`config.mk`:
```
export PLATFORM = ihp-sg13g2
export DESIGN_NAME = ball_collision_flat
export DESIGN_NICKNAME = d
export VERILOG_FILES = /design/src/rtl/ball_collision_if.sv /design/src/rtl/ball_collision.sv /design/src/flat_wrapper.sv
export SDC_FILE = /design/constraint.sdc
export NUM_CORES = 1
export LEC_CHECK = 0
export BUFFER_PORTS_ARGS = -buffer_cell sg13g2_buf_2
export CORE_ASPECT_RATIO = 1.2
export CORE_MARGIN = 24
export CORE_UTILIZATION = 30
export DETAILED_ROUTE_END_ITERATION = 8
export GPL_TIMING_DRIVEN = 1
export PLACE_DENSITY_LB_ADDON = 0.1
export SYNTH_ARGS = -nofsm -noshare
export SYNTH_HDL_FRONTEND = slang
export SYNTH_SLANG_ARGS = --single-unit
```
`constraint.sdc`:
```
create_clock -name clock -period 2 [get_ports clock]
set_input_delay 0 -clock clock [delete_from_list [all_inputs] [get_ports clock]]
set_output_delay 0 -clock clock [all_outputs]
set_load 0.01 [all_outputs]
```
`src/rtl/ball_collision_if.sv`:
```
// Ball/paddle geometry in, bounce code and scoreboard out: the link between
// the collision referee (slave) and whatever drives the playfield (master).
interface ball_collision_if;
  logic [9:0] ball_x;
  logic [9:0] ball_y;
  logic [7:0] ball_w;
  logic [7:0] ball_h;
  logic [9:0] paddle_l_y;
  logic [9:0] paddle_r_y;
  logic [1:0] bounce;
  logic [3:0] score_l;
  logic [3:0] score_r;
  logic       game_over;

  modport master (
    output ball_x, ball_y, ball_w, ball_h, paddle_l_y, paddle_r_y,
    input  bounce, score_l, score_r, game_over
  );

  modport slave (
    input  ball_x, ball_y, ball_w, ball_h, paddle_l_y, paddle_r_y,
    output bounce, score_l, score_r, game_over
  );
endinterface

```
`src/rtl/ball_collision.sv`:
```
// Pong collision referee: registers ball/paddle geometry, raises a held bounce
// code for the ball FSM, keeps score and latches game-over. Optional macro
// SERVE_PAUSE_EN adds a SERVE_DELAY-clock re-serve pause after each point.
module ball_collision #(
  parameter int SCREEN_X    = 640,
  parameter int SCREEN_Y    = 480,
  parameter int PADDLE_L_X  = 16,
  parameter int PADDLE_R_X  = 618,
  parameter int PADDLE_W    = 6,
  parameter int PADDLE_H    = 48,
  parameter int SCORE_MAX   = 9,
  parameter int SERVE_DELAY = 1000
) (
  input logic             clock,
  input logic             reset,
  ball_collision_if.slave bus
);

  if (SCORE_MAX < 1 || SCORE_MAX > 15) begin : g_bad_score_max
    $error("SCORE_MAX must fit the 4-bit score outputs");
  end
  if (SERVE_DELAY < 1 || SERVE_DELAY > 2047) begin : g_bad_serve_delay
    $error("SERVE_DELAY must fit the 11-bit serve counter");
  end

  typedef enum logic [1:0] {
    B_NONE   = 2'b00,
    B_PADDLE = 2'b01,
    B_WALL   = 2'b10,
    B_SCORE  = 2'b11
  } bounce_e;

  typedef enum logic [1:0] {
    TRACK,
    HOLD,
    GAME_OVER
`ifdef SERVE_PAUSE_EN
    , SERVE
`endif
  } state_e;

  localparam logic [3:0] SCORE_TOP = 4'(SCORE_MAX);

  // Stage R: every detection below looks only at these registered copies.
  logic [9:0] r_x, r_y, r_pl, r_pr;
  logic [7:0] r_w, r_h;
  logic       r_valid;

  // NOTE: sequential state uses non-blocking (<=) so every flop samples the
  // pre-edge value of every other flop, regardless of statement order.
  always_ff @(posedge clock or negedge reset) begin
    if (!reset) begin
      r_x     <= '0;
      r_y     <= '0;
      r_w     <= '0;
      r_h     <= '0;
      r_pl    <= '0;
      r_pr    <= '0;
      r_valid <= 1'b0;
    end else begin
      r_x     <= bus.ball_x;
      r_y     <= bus.ball_y;
      r_w     <= bus.ball_w;
      r_h     <= bus.ball_h;
      r_pl    <= bus.paddle_l_y;
      r_pr    <= bus.paddle_r_y;
      r_valid <= 1'b1;
    end
  end

  // Edge sums carry an extra bit so x+w / y+h / paddle+H never wrap.
  logic [10:0] ball_right, ball_bottom, pl_bottom, pr_bottom;
  logic        hit_score_r, hit_score_l, hit_paddle_l, hit_paddle_r, hit_wall;

  always_comb begin
    ball_right   = {1'b0, r_x} + {3'b000, r_w};
    ball_bottom  = {1'b0, r_y} + {3'b000, r_h};
    pl_bottom    = {1'b0, r_pl} + 11'(PADDLE_H);
    pr_bottom    = {1'b0, r_pr} + 11'(PADDLE_H);
    hit_score_r  = (r_x == 10'd0);
    hit_score_l  = (ball_right >= 11'(SCREEN_X));
    hit_paddle_l = ({1'b0, r_x} == 11'(PADDLE_L_X + PADDLE_W)) &&
                   (ball_bottom > {1'b0, r_pl}) && ({1'b0, r_y} < pl_bottom);
    hit_paddle_r = (ball_right == 11'(PADDLE_R_X)) &&
                   (ball_bottom > {1'b0, r_pr}) && ({1'b0, r_y} < pr_bottom);
    hit_wall     = (r_y == 10'd0) || (ball_bottom >= 11'(SCREEN_Y));
  end

  state_e     state_q, state_d;
  bounce_e    code_q, code_d;
  bounce_e    bounce;
  logic [9:0] snap_x, snap_y;
  logic [3:0] score_l_q, score_r_q;
  logic       snap_en, inc_l, inc_r, moved, at_max, over;
`ifdef SERVE_PAUSE_EN
  logic [10:0] serve_cnt;
`endif

  assign moved  = (r_x != snap_x) || (r_y != snap_y);
  assign at_max = (score_l_q == SCORE_TOP) || (score_r_q == SCORE_TOP);

  // NOTE: every signal written here gets a default first; a path that skips
  // an assignment would otherwise infer a latch.
  always_comb begin
    state_d = state_q;
    code_d  = code_q;
    snap_en = 1'b0;
    inc_l   = 1'b0;
    inc_r   = 1'b0;
    bounce  = B_NONE;
    over    = 1'b0;
    unique case (state_q)
      TRACK: begin
        if (r_valid) begin
          // Priority: score, then paddle (wins corners), then wall.
          if (hit_score_r || hit_score_l) begin
            inc_r  = hit_score_r;
            inc_l  = !hit_score_r;
            code_d = B_SCORE;
          end else if (hit_paddle_l || hit_paddle_r) begin
            code_d = B_PADDLE;
          end else if (hit_wall) begin
            code_d = B_WALL;
          end
          if (hit_score_r || hit_score_l || hit_paddle_l || hit_paddle_r || hit_wall) begin
            snap_en = 1'b1;
            state_d = HOLD;
          end
        end
      end
      HOLD: begin
        bounce = code_q;
        if (moved) begin
          if (code_q != B_SCORE) begin
            state_d = TRACK;
          end else if (at_max) begin
            state_d = GAME_OVER;
          end else begin
`ifdef SERVE_PAUSE_EN
            state_d = SERVE;
`else
            state_d = TRACK;
`endif
          end
        end
      end
      GAME_OVER: begin
        bounce = B_SCORE;
        over   = 1'b1;
      end
`ifdef SERVE_PAUSE_EN
      SERVE: begin
        bounce = B_SCORE;
        if (serve_cnt == 11'(SERVE_DELAY - 1)) state_d = TRACK;
      end
`endif
      default: state_d = TRACK;
    endcase
  end

  always_ff @(posedge clock or negedge reset) begin
    if (!reset) begin
      state_q   <= TRACK;
      code_q    <= B_NONE;
      snap_x    <= '0;
      snap_y    <= '0;
      score_l_q <= '0;
      score_r_q <= '0;
    end else begin
      state_q <= state_d;
      code_q  <= code_d;
      if (snap_en) begin
        snap_x <= r_x;
        snap_y <= r_y;
      end
      // Increments fire only on the TRACK->HOLD edge, so once per point.
      if (inc_l && score_l_q != SCORE_TOP) score_l_q <= score_l_q + 4'd1;
      if (inc_r && score_r_q != SCORE_TOP) score_r_q <= score_r_q + 4'd1;
    end
  end

`ifdef SERVE_PAUSE_EN
  always_ff @(posedge clock or negedge reset) begin
    if (!reset)                serve_cnt <= '0;
    else if (state_q != SERVE) serve_cnt <= '0;
    else                       serve_cnt <= serve_cnt + 11'd1;
  end
`endif

  assign bus.bounce    = bounce;
  assign bus.score_l   = score_l_q;
  assign bus.score_r   = score_r_q;
  assign bus.game_over = over;

endmodule

```
`src/flat_wrapper.sv`:
```
// flat-port wrapper written by rule: the top's interface ports become plain ports
module ball_collision_flat 
#(
  parameter int SCREEN_X    = 640,
  parameter int SCREEN_Y    = 480,
  parameter int PADDLE_L_X  = 16,
  parameter int PADDLE_R_X  = 618,
  parameter int PADDLE_W    = 6,
  parameter int PADDLE_H    = 48,
  parameter int SCORE_MAX   = 9,
  parameter int SERVE_DELAY = 1000
)
  (clock, reset, bus_ball_x, bus_ball_y, bus_ball_w, bus_ball_h, bus_paddle_l_y, bus_paddle_r_y, bus_bounce, bus_score_l, bus_score_r, bus_game_over);
  ball_collision_if bus_i ();
  input logic clock;
  input logic reset;
  input wire logic [$bits(bus_i.ball_x)-1:0] bus_ball_x;
  input wire logic [$bits(bus_i.ball_y)-1:0] bus_ball_y;
  input wire logic [$bits(bus_i.ball_w)-1:0] bus_ball_w;
  input wire logic [$bits(bus_i.ball_h)-1:0] bus_ball_h;
  input wire logic [$bits(bus_i.paddle_l_y)-1:0] bus_paddle_l_y;
  input wire logic [$bits(bus_i.paddle_r_y)-1:0] bus_paddle_r_y;
  output wire logic [$bits(bus_i.bounce)-1:0] bus_bounce;
  output wire logic [$bits(bus_i.score_l)-1:0] bus_score_l;
  output wire logic [$bits(bus_i.score_r)-1:0] bus_score_r;
  output wire logic [$bits(bus_i.game_over)-1:0] bus_game_over;
  assign bus_i.ball_x = bus_ball_x;
  assign bus_i.ball_y = bus_ball_y;
  assign bus_i.ball_w = bus_ball_w;
  assign bus_i.ball_h = bus_ball_h;
  assign bus_i.paddle_l_y = bus_paddle_l_y;
  assign bus_i.paddle_r_y = bus_paddle_r_y;
  assign bus_bounce = bus_i.bounce;
  assign bus_score_l = bus_i.score_l;
  assign bus_score_r = bus_i.score_r;
  assign bus_game_over = bus_i.game_over;
  ball_collision #(.SCREEN_X(SCREEN_X), .SCREEN_Y(SCREEN_Y), .PADDLE_L_X(PADDLE_L_X), .PADDLE_R_X(PADDLE_R_X), .PADDLE_W(PADDLE_W), .PADDLE_H(PADDLE_H), .SCORE_MAX(SCORE_MAX), .SERVE_DELAY(SERVE_DELAY)) u_core (.clock(clock), .reset(reset), .bus(bus_i));
endmodule
```
==> results of run 1 <==
## cell type report
type | count | area share (%)
clock buffers | 25 | 5.810
inverters | 39 | 1.528
tie cells | 1 | 0.05223
repair buffers | 301 | 23.44
flip-flops and latches | 89 | 31.49
multi-input cells | 501 | 37.41
clock inverters | 7 | 0.2742
## critical path, cell delays in order (launching register included)
cell,delay (ns)
dfrbpq_2,0.20
a21o_1,0.11
a221oi_1,0.15
o21ai_1,0.17
nand4_1,0.27
buf_1,0.14
a21oi_2,0.08
nor4_2,0.06
or4_1,0.22
a221oi_1,0.10
buf_2,0.13
buf_8,0.08
buf_1,0.08
buf_8,0.08
or3_1,0.08
nand3_1,0.07
## sequential cells by signal, indices dropped and copies added (netlist names), 8 cells and up
name and count:
u_core.r_pr 10, u_core.snap_y 10, u_core.r_pl 10, u_core.r_x 10, u_core.r_y 10, u_core.r_w 8, u_core.snap_x 10, u_core.r_h 8
## placed cells by master (no fill, tap or decap), drive strengths merged, types with 2 or more instances in the layout
cell	n
nor2b	9
xor2	13
nand3	34
dlygate4sd3	57
o21ai	46
buf	269
xnor2	35
nand4	15
or4	4
or2	10
nor3	17
a21oi	41
or3	23
nand2	72
mux2	2
nand3b	5
and2	30
nor2	47
nor4	11
a221oi	29
dfrbpq	89
and3	9
a21o	11
inv	46
nand2b	14
a22oi	23
## stage by stage
stage	utilization (%)	setup WS (ns)	total power [mW]	TNS, ns	cells
3_5_place_dp	34.15	-0.3486	3.777	-5.224	862
3_3_place_gp	34.13	-0.1185	3.757	-1.970	861
2_1_floorplan	-	-0.01908	3.435	-0.09796	683
4_1_cts	40.04	-0.1418	5.751	-2.305	956
5_1_grt	40.82	-0.2883	5.973	-5.684	963
6_report	40.82	-0.1401	5.713	-2.518	963
## path summary, 6_finish.rpt
kind | start | to | slack (ns)
hold reg to reg | u_core.code_q[1] | u_core.code_q[1] | 0.29
max in group asynchronous | reset | u_core.r_x[2] | 1.06
setup / recovery | u_core.r_x[0] | u_core.snap_x[9] | -0.14
setup reg to reg | u_core.r_x[0] | u_core.snap_x[9] | -0.14
min in group asynchronous | reset | u_core.r_pr[7] | 0.34
hold / removal | bus_ball_y[4] | u_core.r_y[4] | 0.16
## power breakdown
part           switching (mW)  internal, mW
Combinational           0.497         0.509
Sequential              0.152          2.70
Clock                   0.605          1.25
## routing by layer
layer	vias up	share of wire, %
Metal3	139	41
Metal4	2	3.6
Metal5	-	0.0080
Metal2	2521	56
Metal1	2996	-
## cells by family after synthesis
logic type             after synthesis  synth area share [%]
flip-flops                          89                 41.90
AO/OA/AOI/OAI                      150                 15.48
XOR/XNOR                            48                 6.696
other                                1               0.06975
multiplexers                         2                0.3488
AND/OR/NAND/NOR                    301                 26.40
buffers and inverters               92                 9.103
## what timing repair did
item,4_1_cts,5_1_grt
gates cloned,0,0
gates resized for setup,28,25
hold endpoints to repair,60,0
hold buffers,57,0
setup buffers,6,7
pin swaps,30,30
endpoints found under the setup margin,23,26
==> summary.md, run 1 <==
| Metric | Value |
|---|---|
| Total grt overflow | `0` |
| Layout cell share with drive strength beyond 1 | `16.30%` |
| PnR worst setup slack | `-0.1401 ns` |
| F_max | `467.3 MHz` |
| Clk sinks | `89` |
| Fin Clk Skew | `0.003965 ns` |
| Total track usage | `6.142%` |
| Starting Density | `30.57%` |
| First-pass GRT wire length | `39.00 mm` |
| Min cycle time layout | `2.140 ns` |
| Crit path arrival time | `2.31 ns` |
| CP Max Fanout | `4` |
| Initial antenna violation count | `0` |
| Largest cells by area after synthesis | `dfrbpq_1 (42%), nand2_1 (5.0%), xnor2_1 (4.9%), a221oi_1 (4.0%), o21ai_1 (4.0%)` |
| Placed Area | `0.01162 mm^2` |
| WHS | `0.1574 ns` |
| Input/output buffers | `68` |
| Critical path endpoint category | `flop` |
| Via-per-instance ratio | `5.875` |
| Area of the multi-input gates | `0.005198 mm^2` |
| Clk pin slew, worst setup/hold paths | `0.03 ns` |
| Mapped Cells | `683` |
| Leak | `1352 nW` |
| Slew headroom | `86.19%` |
| Hold Path Class | `primary input to flop` |
| H-tree Lvls | `4` |
| Syn. warnings | `1` |
| Number of DRC markers in iteration 0 | `303` |
| Seq cells post-synth | `89` |
| Final instance area | `0.01390 mm^2` |
| DR WL Metal4 | `899 um` |
| RePlAce Congestion | `0.5080` |
| Nets | `1,008` |
| Placement Rows | `53` |
| Pwr Density | `411.1 mW/mm^2` |
| Top-area cell type share of the netlist area | `41.90%` |
| Top FF cell, synth | `dfrbpq_1` |
| Syn avg cell area | `15.24 um^2` |
| TritonCTS Buffers | `17` |
| Metal4 GRT Util | `0.1498%` |
| Die ar. | `0.05494 mm^2` |
| VDD IR max | `5797 uV` |
| Drt pass-1 iters | `5` |
| Most crowded layer after global routing | `Metal2` |
| Failing checks | `fanout limit, setup timing` |
| Final hold vios | `0` |
| Antenna Violating Nets Remaining | `0` |
| DRC errors left | `0` |
| Tap cells | `0` |
| # setup viols final | `23` |
| CP Launch Type | `flop` |
| Largest net degree at the start of global routing | `17` |
| Clock Latency Late Sink | `0.30 ns` |
| Clock Tree Root | `buf_8` |
| Hold depth | `2` |
| Seq. cell area | `0.004376 mm^2` |
| Status | `finished with violations` |
| Metal3 wire len | `10.20 mm` |
| Slew @ Worst Pin | `0.3463 ns` |
| Distinct cells, synth | `34` |
| Die X-Extent | `218.0 um` |
| Max Cap Violations | `0` |
| Clock Tree Buf Depth | `2` |
| GR Layer Usage Metal2 | `16.11%` |
| Unrepaired setup endpoints after global routing | `true` |
| Worst EP required | `2.17 ns` |
| Sequential share of the synthesized area | `41.90%` |
| Layout area overhead | `33.55%` |
| Post-synth top cells | `dfrbpq_1 (89), nand2_1 (72), nor2_1 (47)` |
| Metal3 Use GR | `9.057%` |
| Via count | `5,658` |
| Antenna cells | `0` |
| Final Max Tran Viols | `0` |
| R2r worst-path depth | `15` |
| Die Y | `252.0 um` |
| Synth Net Count | `741` |
| Synth area leader | `dfrbpq_1` |
| Synth Cell Area | `0.01041 mm^2` |
| CTS tree | `built` |
| Post-Route WL | `25.08 mm` |
| Io pins | `69` |
| Core ar. | `0.03404 mm^2` |
| Most common cell in the synthesized netlist | `dfrbpq_1` |
| Max-fanout violation count | `1` |
| Number of fill cells in the layout | `2,149` |
| DR WL/cell | `26.04 um` |
| Crit path kind | `flop to flop` |
| Fin crit share | `107.0%` |
| Vias in the first global route | `5,811` |
| DP HPWL | `19.73 mm` |
| Metal2 wire length | `13.97 mm` |
Note: power is estimated with default switching activity, not from simulation.
==> run 2, diff against run 1 <==
--- a/config.mk
+++ b/config.mk
@@ -11,7 +11,6 @@
 export CORE_UTILIZATION = 30
 export DETAILED_ROUTE_END_ITERATION = 8
 export GPL_TIMING_DRIVEN = 1
-export PLACE_DENSITY_LB_ADDON = 0.1
 export SYNTH_ARGS = -nofsm -noshare
 export SYNTH_HDL_FRONTEND = slang
 export SYNTH_SLANG_ARGS = --single-unit
==> summary.md, run 2 (same netlist as run 1, synthesis figures left out) <==
| Metric | Value |
|---|---|
| Status | `finished with violations` |
| Failing checks | `fanout limit, setup timing` |
| Final cell count without fillers | `921` |
| DR WL Metal4 | `595 um` |
| Core ar. | `0.03404 mm^2` |
| Largest net degree at the start of global routing | `17` |
| Slew @ Worst Pin | `0.3125 ns` |
| # setup viols final | `22` |
| Post-Route Utilization | `39.55%` |
| Drt pass-1 iters | `4` |
| NetSw | `1.202 mW` |
| Most frequent cells in the layout | `buf_1 (107), dfrbpq_1 (82), buf_2 (81), nand2_1 (71), dlygate4sd3_1 (57)` |
| Total track usage | `5.412%` |
| Final Max Tran Viols | `0` |
| Hold Path Class | `primary input to flop` |
| Fin Setup TNS | `-0.8116 ns` |
| Inst Count DP | `814` |
| Nets | `966` |
| Tap cells | `0` |
| Die Y | `252.0 um` |
| Most common cell after layout, fill and taps aside | `buf_1` |
| F_max | `483.3 MHz` |
| Fin crit share | `103.5%` |
| Number of fill cells in the layout | `2,139` |
| Placement Rows | `53` |
| Placed Area | `0.01138 mm^2` |
| WHS | `0.1554 ns` |
| Vias in the first global route | `5,447` |
| Die X-Extent | `218.0 um` |
| Clk sinks | `89` |
| Max-fanout violation count | `1` |
| Crit path arrival time | `2.25 ns` |
| CP Launch Type | `flop` |
| TritonCTS Buffers | `17` |
| Crit path kind | `flop to flop` |
| DR WL/cell | `24.12 um` |
| Slew headroom | `87.54%` |
| H-tree Lvls | `4` |
| CTS tree | `built` |
| Total power draw | `5.647 mW` |
| Input/output buffers | `68` |
| CP Max Fanout | `7` |
| Final hold vios | `0` |
| Die ar. | `0.05494 mm^2` |
| DRC errors left | `0` |
| Clock Latency Late Sink | `0.31 ns` |
| Share of total power in the clock network | `32.5%` |
| Antenna Violating Nets Remaining | `0` |
| Sw Share | `21.28%` |
| Max Cap Violations | `0` |
| Total grt overflow | `0` |
| PnR worst setup slack | `-0.06931 ns` |
| Final instance area | `0.01346 mm^2` |
| Clock Tree Root | `buf_8` |
| Post-Route WL | `22.22 mm` |
| VDD IR max | `9516 uV` |
| Metal3 wire len | `9.398 mm` |
| Via count | `5,503` |
| Min cycle time layout | `2.069 ns` |
| Io pins | `69` |
| Via-per-instance ratio | `5.975` |
| Starting Density | `30.57%` |
| Number of DRC markers in iteration 0 | `307` |
| DP HPWL | `17.24 mm` |
| Layout cell share with drive strength beyond 1 | `15.64%` |
| Fin Clk Skew | `0.01553 ns` |
| Unrepaired setup endpoints after global routing | `true` |
| Clk pin slew, worst setup/hold paths | `0.03 ns` |
| Initial antenna violation count | `0` |
| Internal | `4.444 mW` |
| Metal2 wire length | `12.22 mm` |
| Layout area overhead | `29.38%` |
| Pwr Density | `419.5 mW/mm^2` |
| Logic pwr share | `17.0%` |
| RePlAce Congestion | `0.5000` |
| Leak | `1382 nW` |
| Critical path endpoint category | `flop` |
| Register share of total power | `50.5%` |
| Clock Tree Buf Depth | `2` |
| First-pass GRT wire length | `34.90 mm` |
| Area of the multi-input gates | `0.005146 mm^2` |
| Antenna cells | `0` |
| Dpl ws | `-0.1674 ns` |
| Worst EP required | `2.18 ns` |
| Seq. cell area | `0.004373 mm^2` |
-- run 2: repair_timing --
item / 4_1_cts / 5_1_grt
setup buffers: 12 / 6
resized for setup: 13 / 17
pin swaps: 46 / 25
gates cloned: 0 / 0
hold buffers: 57 / 0
hold endpoints to repair: 58 / 0
setup endpoints to repair: 23 / 24
-- run 2: worst paths after layout --
path | from | cells past startpoint | endpoint | slack, ns
worst max register to register | u_core.r_y[1] | 14 | u_core.code_q[0] | -0.07
worst max-delay path | u_core.r_y[1] | 14 | u_core.code_q[0] | -0.07
worst min register to register | u_core.code_q[1] | 2 | u_core.code_q[1] | 0.29
max in group asynchronous | reset | 4 | u_core.snap_y[9] | 1.10
min in group asynchronous | reset | 2 | u_core.r_y[8] | 0.32
worst min-delay path | bus_ball_w[5] | 2 | u_core.r_w[5] | 0.16
-- run 2: power groups by stage --
stage          Combinational, mW  Sequential, mW  Clock (mW)
5_1_grt                     1.06            2.88        1.95
3_3_place_gp               0.855            2.87           0
6_report                   0.960            2.85        1.84
4_1_cts                    0.950            2.85        1.87
3_5_place_dp               0.866            2.87           0
2_1_floorplan              0.611            2.82           0
-- run 2: cell type report --
type	count	area share (%)
timing repair buffer	259	21.39
clock inverter	7	0.2830
sequential	89	32.48
clock buffer	25	5.997
tie	1	0.05391
inverter	39	1.577
multi-input combinational	501	38.22
-- run 2: routing by layer --
| layer | vias up | track usage (%) | share of wire (%) |
|---|---|---|---|
| Metal1 | 2916 | - | - |
| Metal2 | 2475 | 13.72 | 55 |
| Metal3 | 112 | 8.368 | 42 |
| Metal4 | 0 | 0.1183 | 2.7 |
| Metal5 | - | 0 | 0 |
-- run 2: worst max-delay path, stage by stage, from the launching register on --
cell,delay (ns)
dfrbpq_1,0.19
a22oi_1,0.09
or3_1,0.16
a221oi_1,0.22
buf_4,0.17
a21oi_2,0.09
mux2_1,0.17
buf_1,0.08
nor3_2,0.03
and3_1,0.07
a221oi_1,0.20
buf_4,0.19
buf_8,0.09
nand3b_1,0.07
a21o_1,0.11
==> run 3, diff against run 2 <==
--- a/config.mk
+++ b/config.mk
@@ -5,6 +5,7 @@
 export SDC_FILE = /design/constraint.sdc
 export NUM_CORES = 1
 export LEC_CHECK = 0
+export ABC_AREA = 1
 export BUFFER_PORTS_ARGS = -buffer_cell sg13g2_buf_2
 export CORE_ASPECT_RATIO = 1.2
 export CORE_MARGIN = 24
==> constraint.sdc (replaced) <==
create_clock -name clock -period 2.5 [get_ports clock]
set_input_delay 0 -clock clock [delete_from_list [all_inputs] [get_ports clock]]
set_output_delay 0 -clock clock [all_outputs]
set_load 0.01 [all_outputs]
==> summary.md, run 3 <==
| Metric | Value |
|---|---|
| Die X-Extent | `200.7 um` |
| Top-area cell type share of the netlist area | `51.95%` |
| Hold depth | `2` |
| Most common cell in the synthesized netlist | `nand2_1` |
| Final hold vios | `0` |
| Crit path kind | `flop to flop` |
| Crit path arrival time | `2.32 ns` |
| Die ar. | `0.04641 mm^2` |
| Critical path's slowest cell | `dfrbpq_1` |
| Via count | `3,835` |
| Core ar. | `0.02712 mm^2` |
| Final instance area | `0.01075 mm^2` |
| F_max | `462.9 MHz` |
| Most common cell after layout, fill and taps aside | `nand2_1` |
| Placement Rows | `47` |
| CP delay by family, top | `simple AND/OR/NAND/NOR gates` |
| Layout cell share with drive strength beyond 1 | `17.80%` |
| Status | `finished with violations` |
| Layout area overhead | `28.08%` |
| Max-fanout violation count | `1` |
| Worst EP required | `2.66 ns` |
| DR WL/cell | `22.25 um` |
| Placed Area | `0.008983 mm^2` |
| Hold Path Class | `primary input to flop` |
| Post-Route Utilization | `39.64%` |
| CP Max Fanout | `7` |
| Initial antenna violation count | `0` |
| Min cycle time layout | `2.160 ns` |
| Largest cells by area after synthesis | `dfrbpq_1 (52%), nand2_1 (10%), inv_1 (4.7%), o21ai_1 (4.3%), xnor2_1 (4.0%)` |
| Fin crit share | `86.40%` |
| Clk pin slew, worst setup/hold paths | `0.03 ns` |
| Leak | `1097 nW` |
| CP peak stage delay | `0.22 ns` |
| Logic pwr share | `12.4%` |
| Synth Net Count | `602` |
| Antenna Violating Nets Remaining | `0` |
| Hold Crit Start | `bus_ball_y[5]` |
| Syn. warnings | `1` |
| Vias in the first global route | `3,959` |
| Unrepaired setup endpoints after global routing | `false` |
| VDD IR max | `5380 uV` |
| Clk sinks | `89` |
| Worst path depth | `24` |
| Clock Latency Late Sink | `0.30 ns` |
| CP bufs+invs | `2` |
| Most frequent cells in the layout | `nand2_1 (116), dfrbpq_1 (89), inv_1 (79), buf_2 (71), dlygate4sd3_1 (57)` |
| Clock Tree Buf Depth | `2` |
| First-pass GRT wire length | `24.83 mm` |
| Origin of the worst setup path | `u_core.r_y[0]` |
| Synth area leader | `dfrbpq_1` |
| Slew headroom | `88.73%` |
| Post-Route WL | `15.75 mm` |
| Largest net degree at the start of global routing | `17` |
| Seq cells post-synth | `89` |
| R2r worst-path depth | `24` |
| Distinct cells, synth | `28` |
| Critical path endpoint category | `flop` |
| Nets | `761` |
| WHS | `0.1635 ns` |
| Max Cap Violations | `0` |
| TritonCTS Buffers | `17` |
| Antenna cells | `0` |
| Io pins | `69` |
| FF-to-FF Start | `u_core.r_y[0]` |
| Input/output buffers | `68` |
| Total grt overflow | `0` |
| Failing checks | `fanout limit` |
| Most frequent CP cell | `nand2_2` |
| Starting Density | `30.95%` |
| Top FF cell, synth | `dfrbpq_1` |
| CP cell instances | `nand2_2 -> o21ai_1 -> nand2_1 -> nand2_2 -> nand2_2 -> nand2_2 -> nand3_1 -> nand2_1 -> nand3_1 -> nand2_2 -> nand3_1 -> nand2_2 -> nand2_2 -> nand2_2 -> nor2_2 -> nor2b_2 -> nor2b_1 -> nor2_2 -> nand3_1 -> nand2_2 -> buf_8 -> buf_2 -> nand2_2 -> o21ai_1` |
| Die Y | `231.2 um` |
| Share of total power in the clock network | `34.5%` |
| Tap cells | `0` |
| Clock Tree Root | `buf_8` |
| DRC errors left | `0` |
| Register share of total power | `53.1%` |
| DP HPWL | `12.37 mm` |
| Number of DRC markers in iteration 0 | `138` |
| Synth Cell Area | `0.008393 mm^2` |
| Syn avg cell area | `15.43 um^2` |
| Internal | `3.300 mW` |
| Drt pass-1 iters | `4` |
| Total power draw | `4.080 mW` |
| CP Launch Type | `flop` |
| Mapped Cells | `544` |
| # setup viols final | `0` |
| NetSw | `779.4 uW` |
| Fin Setup TNS | `0 ns` |
| CTS tree | `built` |
| RePlAce Congestion | `0.4782` |
| Pwr Density | `379.5 mW/mm^2` |
| Sw Share | `19.10%` |
| Fin Clk Skew | `0.01134 ns` |
| Sequential share of the synthesized area | `51.95%` |
| Slew @ Worst Pin | `0.2827 ns` |
| Final Max Tran Viols | `0` |
| H-tree Lvls | `4` |
| Post-synth top cells | `nand2_1 (116), dfrbpq_1 (89), inv_1 (72)` |
| Via-per-instance ratio | `5.417` |
| Total track usage | `4.716%` |
==> run 3: area by class of cell <==
class | instances | area, um^2
fillers | 1696 | 16370
flip-flops and latches | 89 | 4360
multi-input cells | 372 | 3429
repair buffers | 150 | 1774
clock buffers | 17 | 749.3
inverters | 72 | 391.9
clock inverters | 7 | 38.10
tie cells | 1 | 7.258
==> run 3: timing repair <==
action	4_1_cts	5_1_grt
resized for setup	0	4
setup endpoints to repair	0	16
hold buffers	57	0
hold endpoints to repair	59	0
setup buffers	0	3
==> run 3: kinds of logic (layout without fill, tap and decap cells) <==
logic type,Yosys count,in the layout,share of synthesized area (%)
AOI/OAI and AO/OA,66,66,7.691
xor gates and xnor gates,34,34,5.880
buffers and inverters,82,246,7.112
DFF,89,89,51.95
other,1,1,0.08647
and+or+nand+nor,272,272,27.28
==> run 3: path summary, 6_finish.rpt <==
path,slack (ns),to
hold / removal,0.16,u_core.r_y[5]
max in group asynchronous,1.45,u_core.state_q[1]
setup reg to reg,0.34,u_core.snap_y[0]
min in group asynchronous,0.31,u_core.r_x[7]
hold reg to reg,0.29,u_core.bus.score_l[3]
setup / recovery,0.34,u_core.snap_y[0]
==> run 3: through the flow <==
stage,setup slack [ns],cells
finish,0.3399,708
floorplan,0.5942,544
CTS,0.2103,705
global placement,0.2778,624
detailed placement,0.2274,624
global route,0.03533,708
==> run 3: power by group through the flow <==
stage / Combinational [mW] / Clock [mW] / Sequential [mW]
after detailed placement: 0.446 / 0 / 2.18
after global routing: 0.570 / 1.48 / 2.18
after floorplan: 0.322 / 0 / 2.16
final: 0.507 / 1.41 / 2.17
after global placement: 0.443 / 0 / 2.18
after CTS: 0.505 / 1.44 / 2.17
==> run 3: routing by layer <==
layer | wire length (um) | global-route usage [%]
Metal5 | 0 | 0
Metal4 | 328 | 0.1027
Metal3 | 6546 | 7.129
Metal2 | 8876 | 12.11
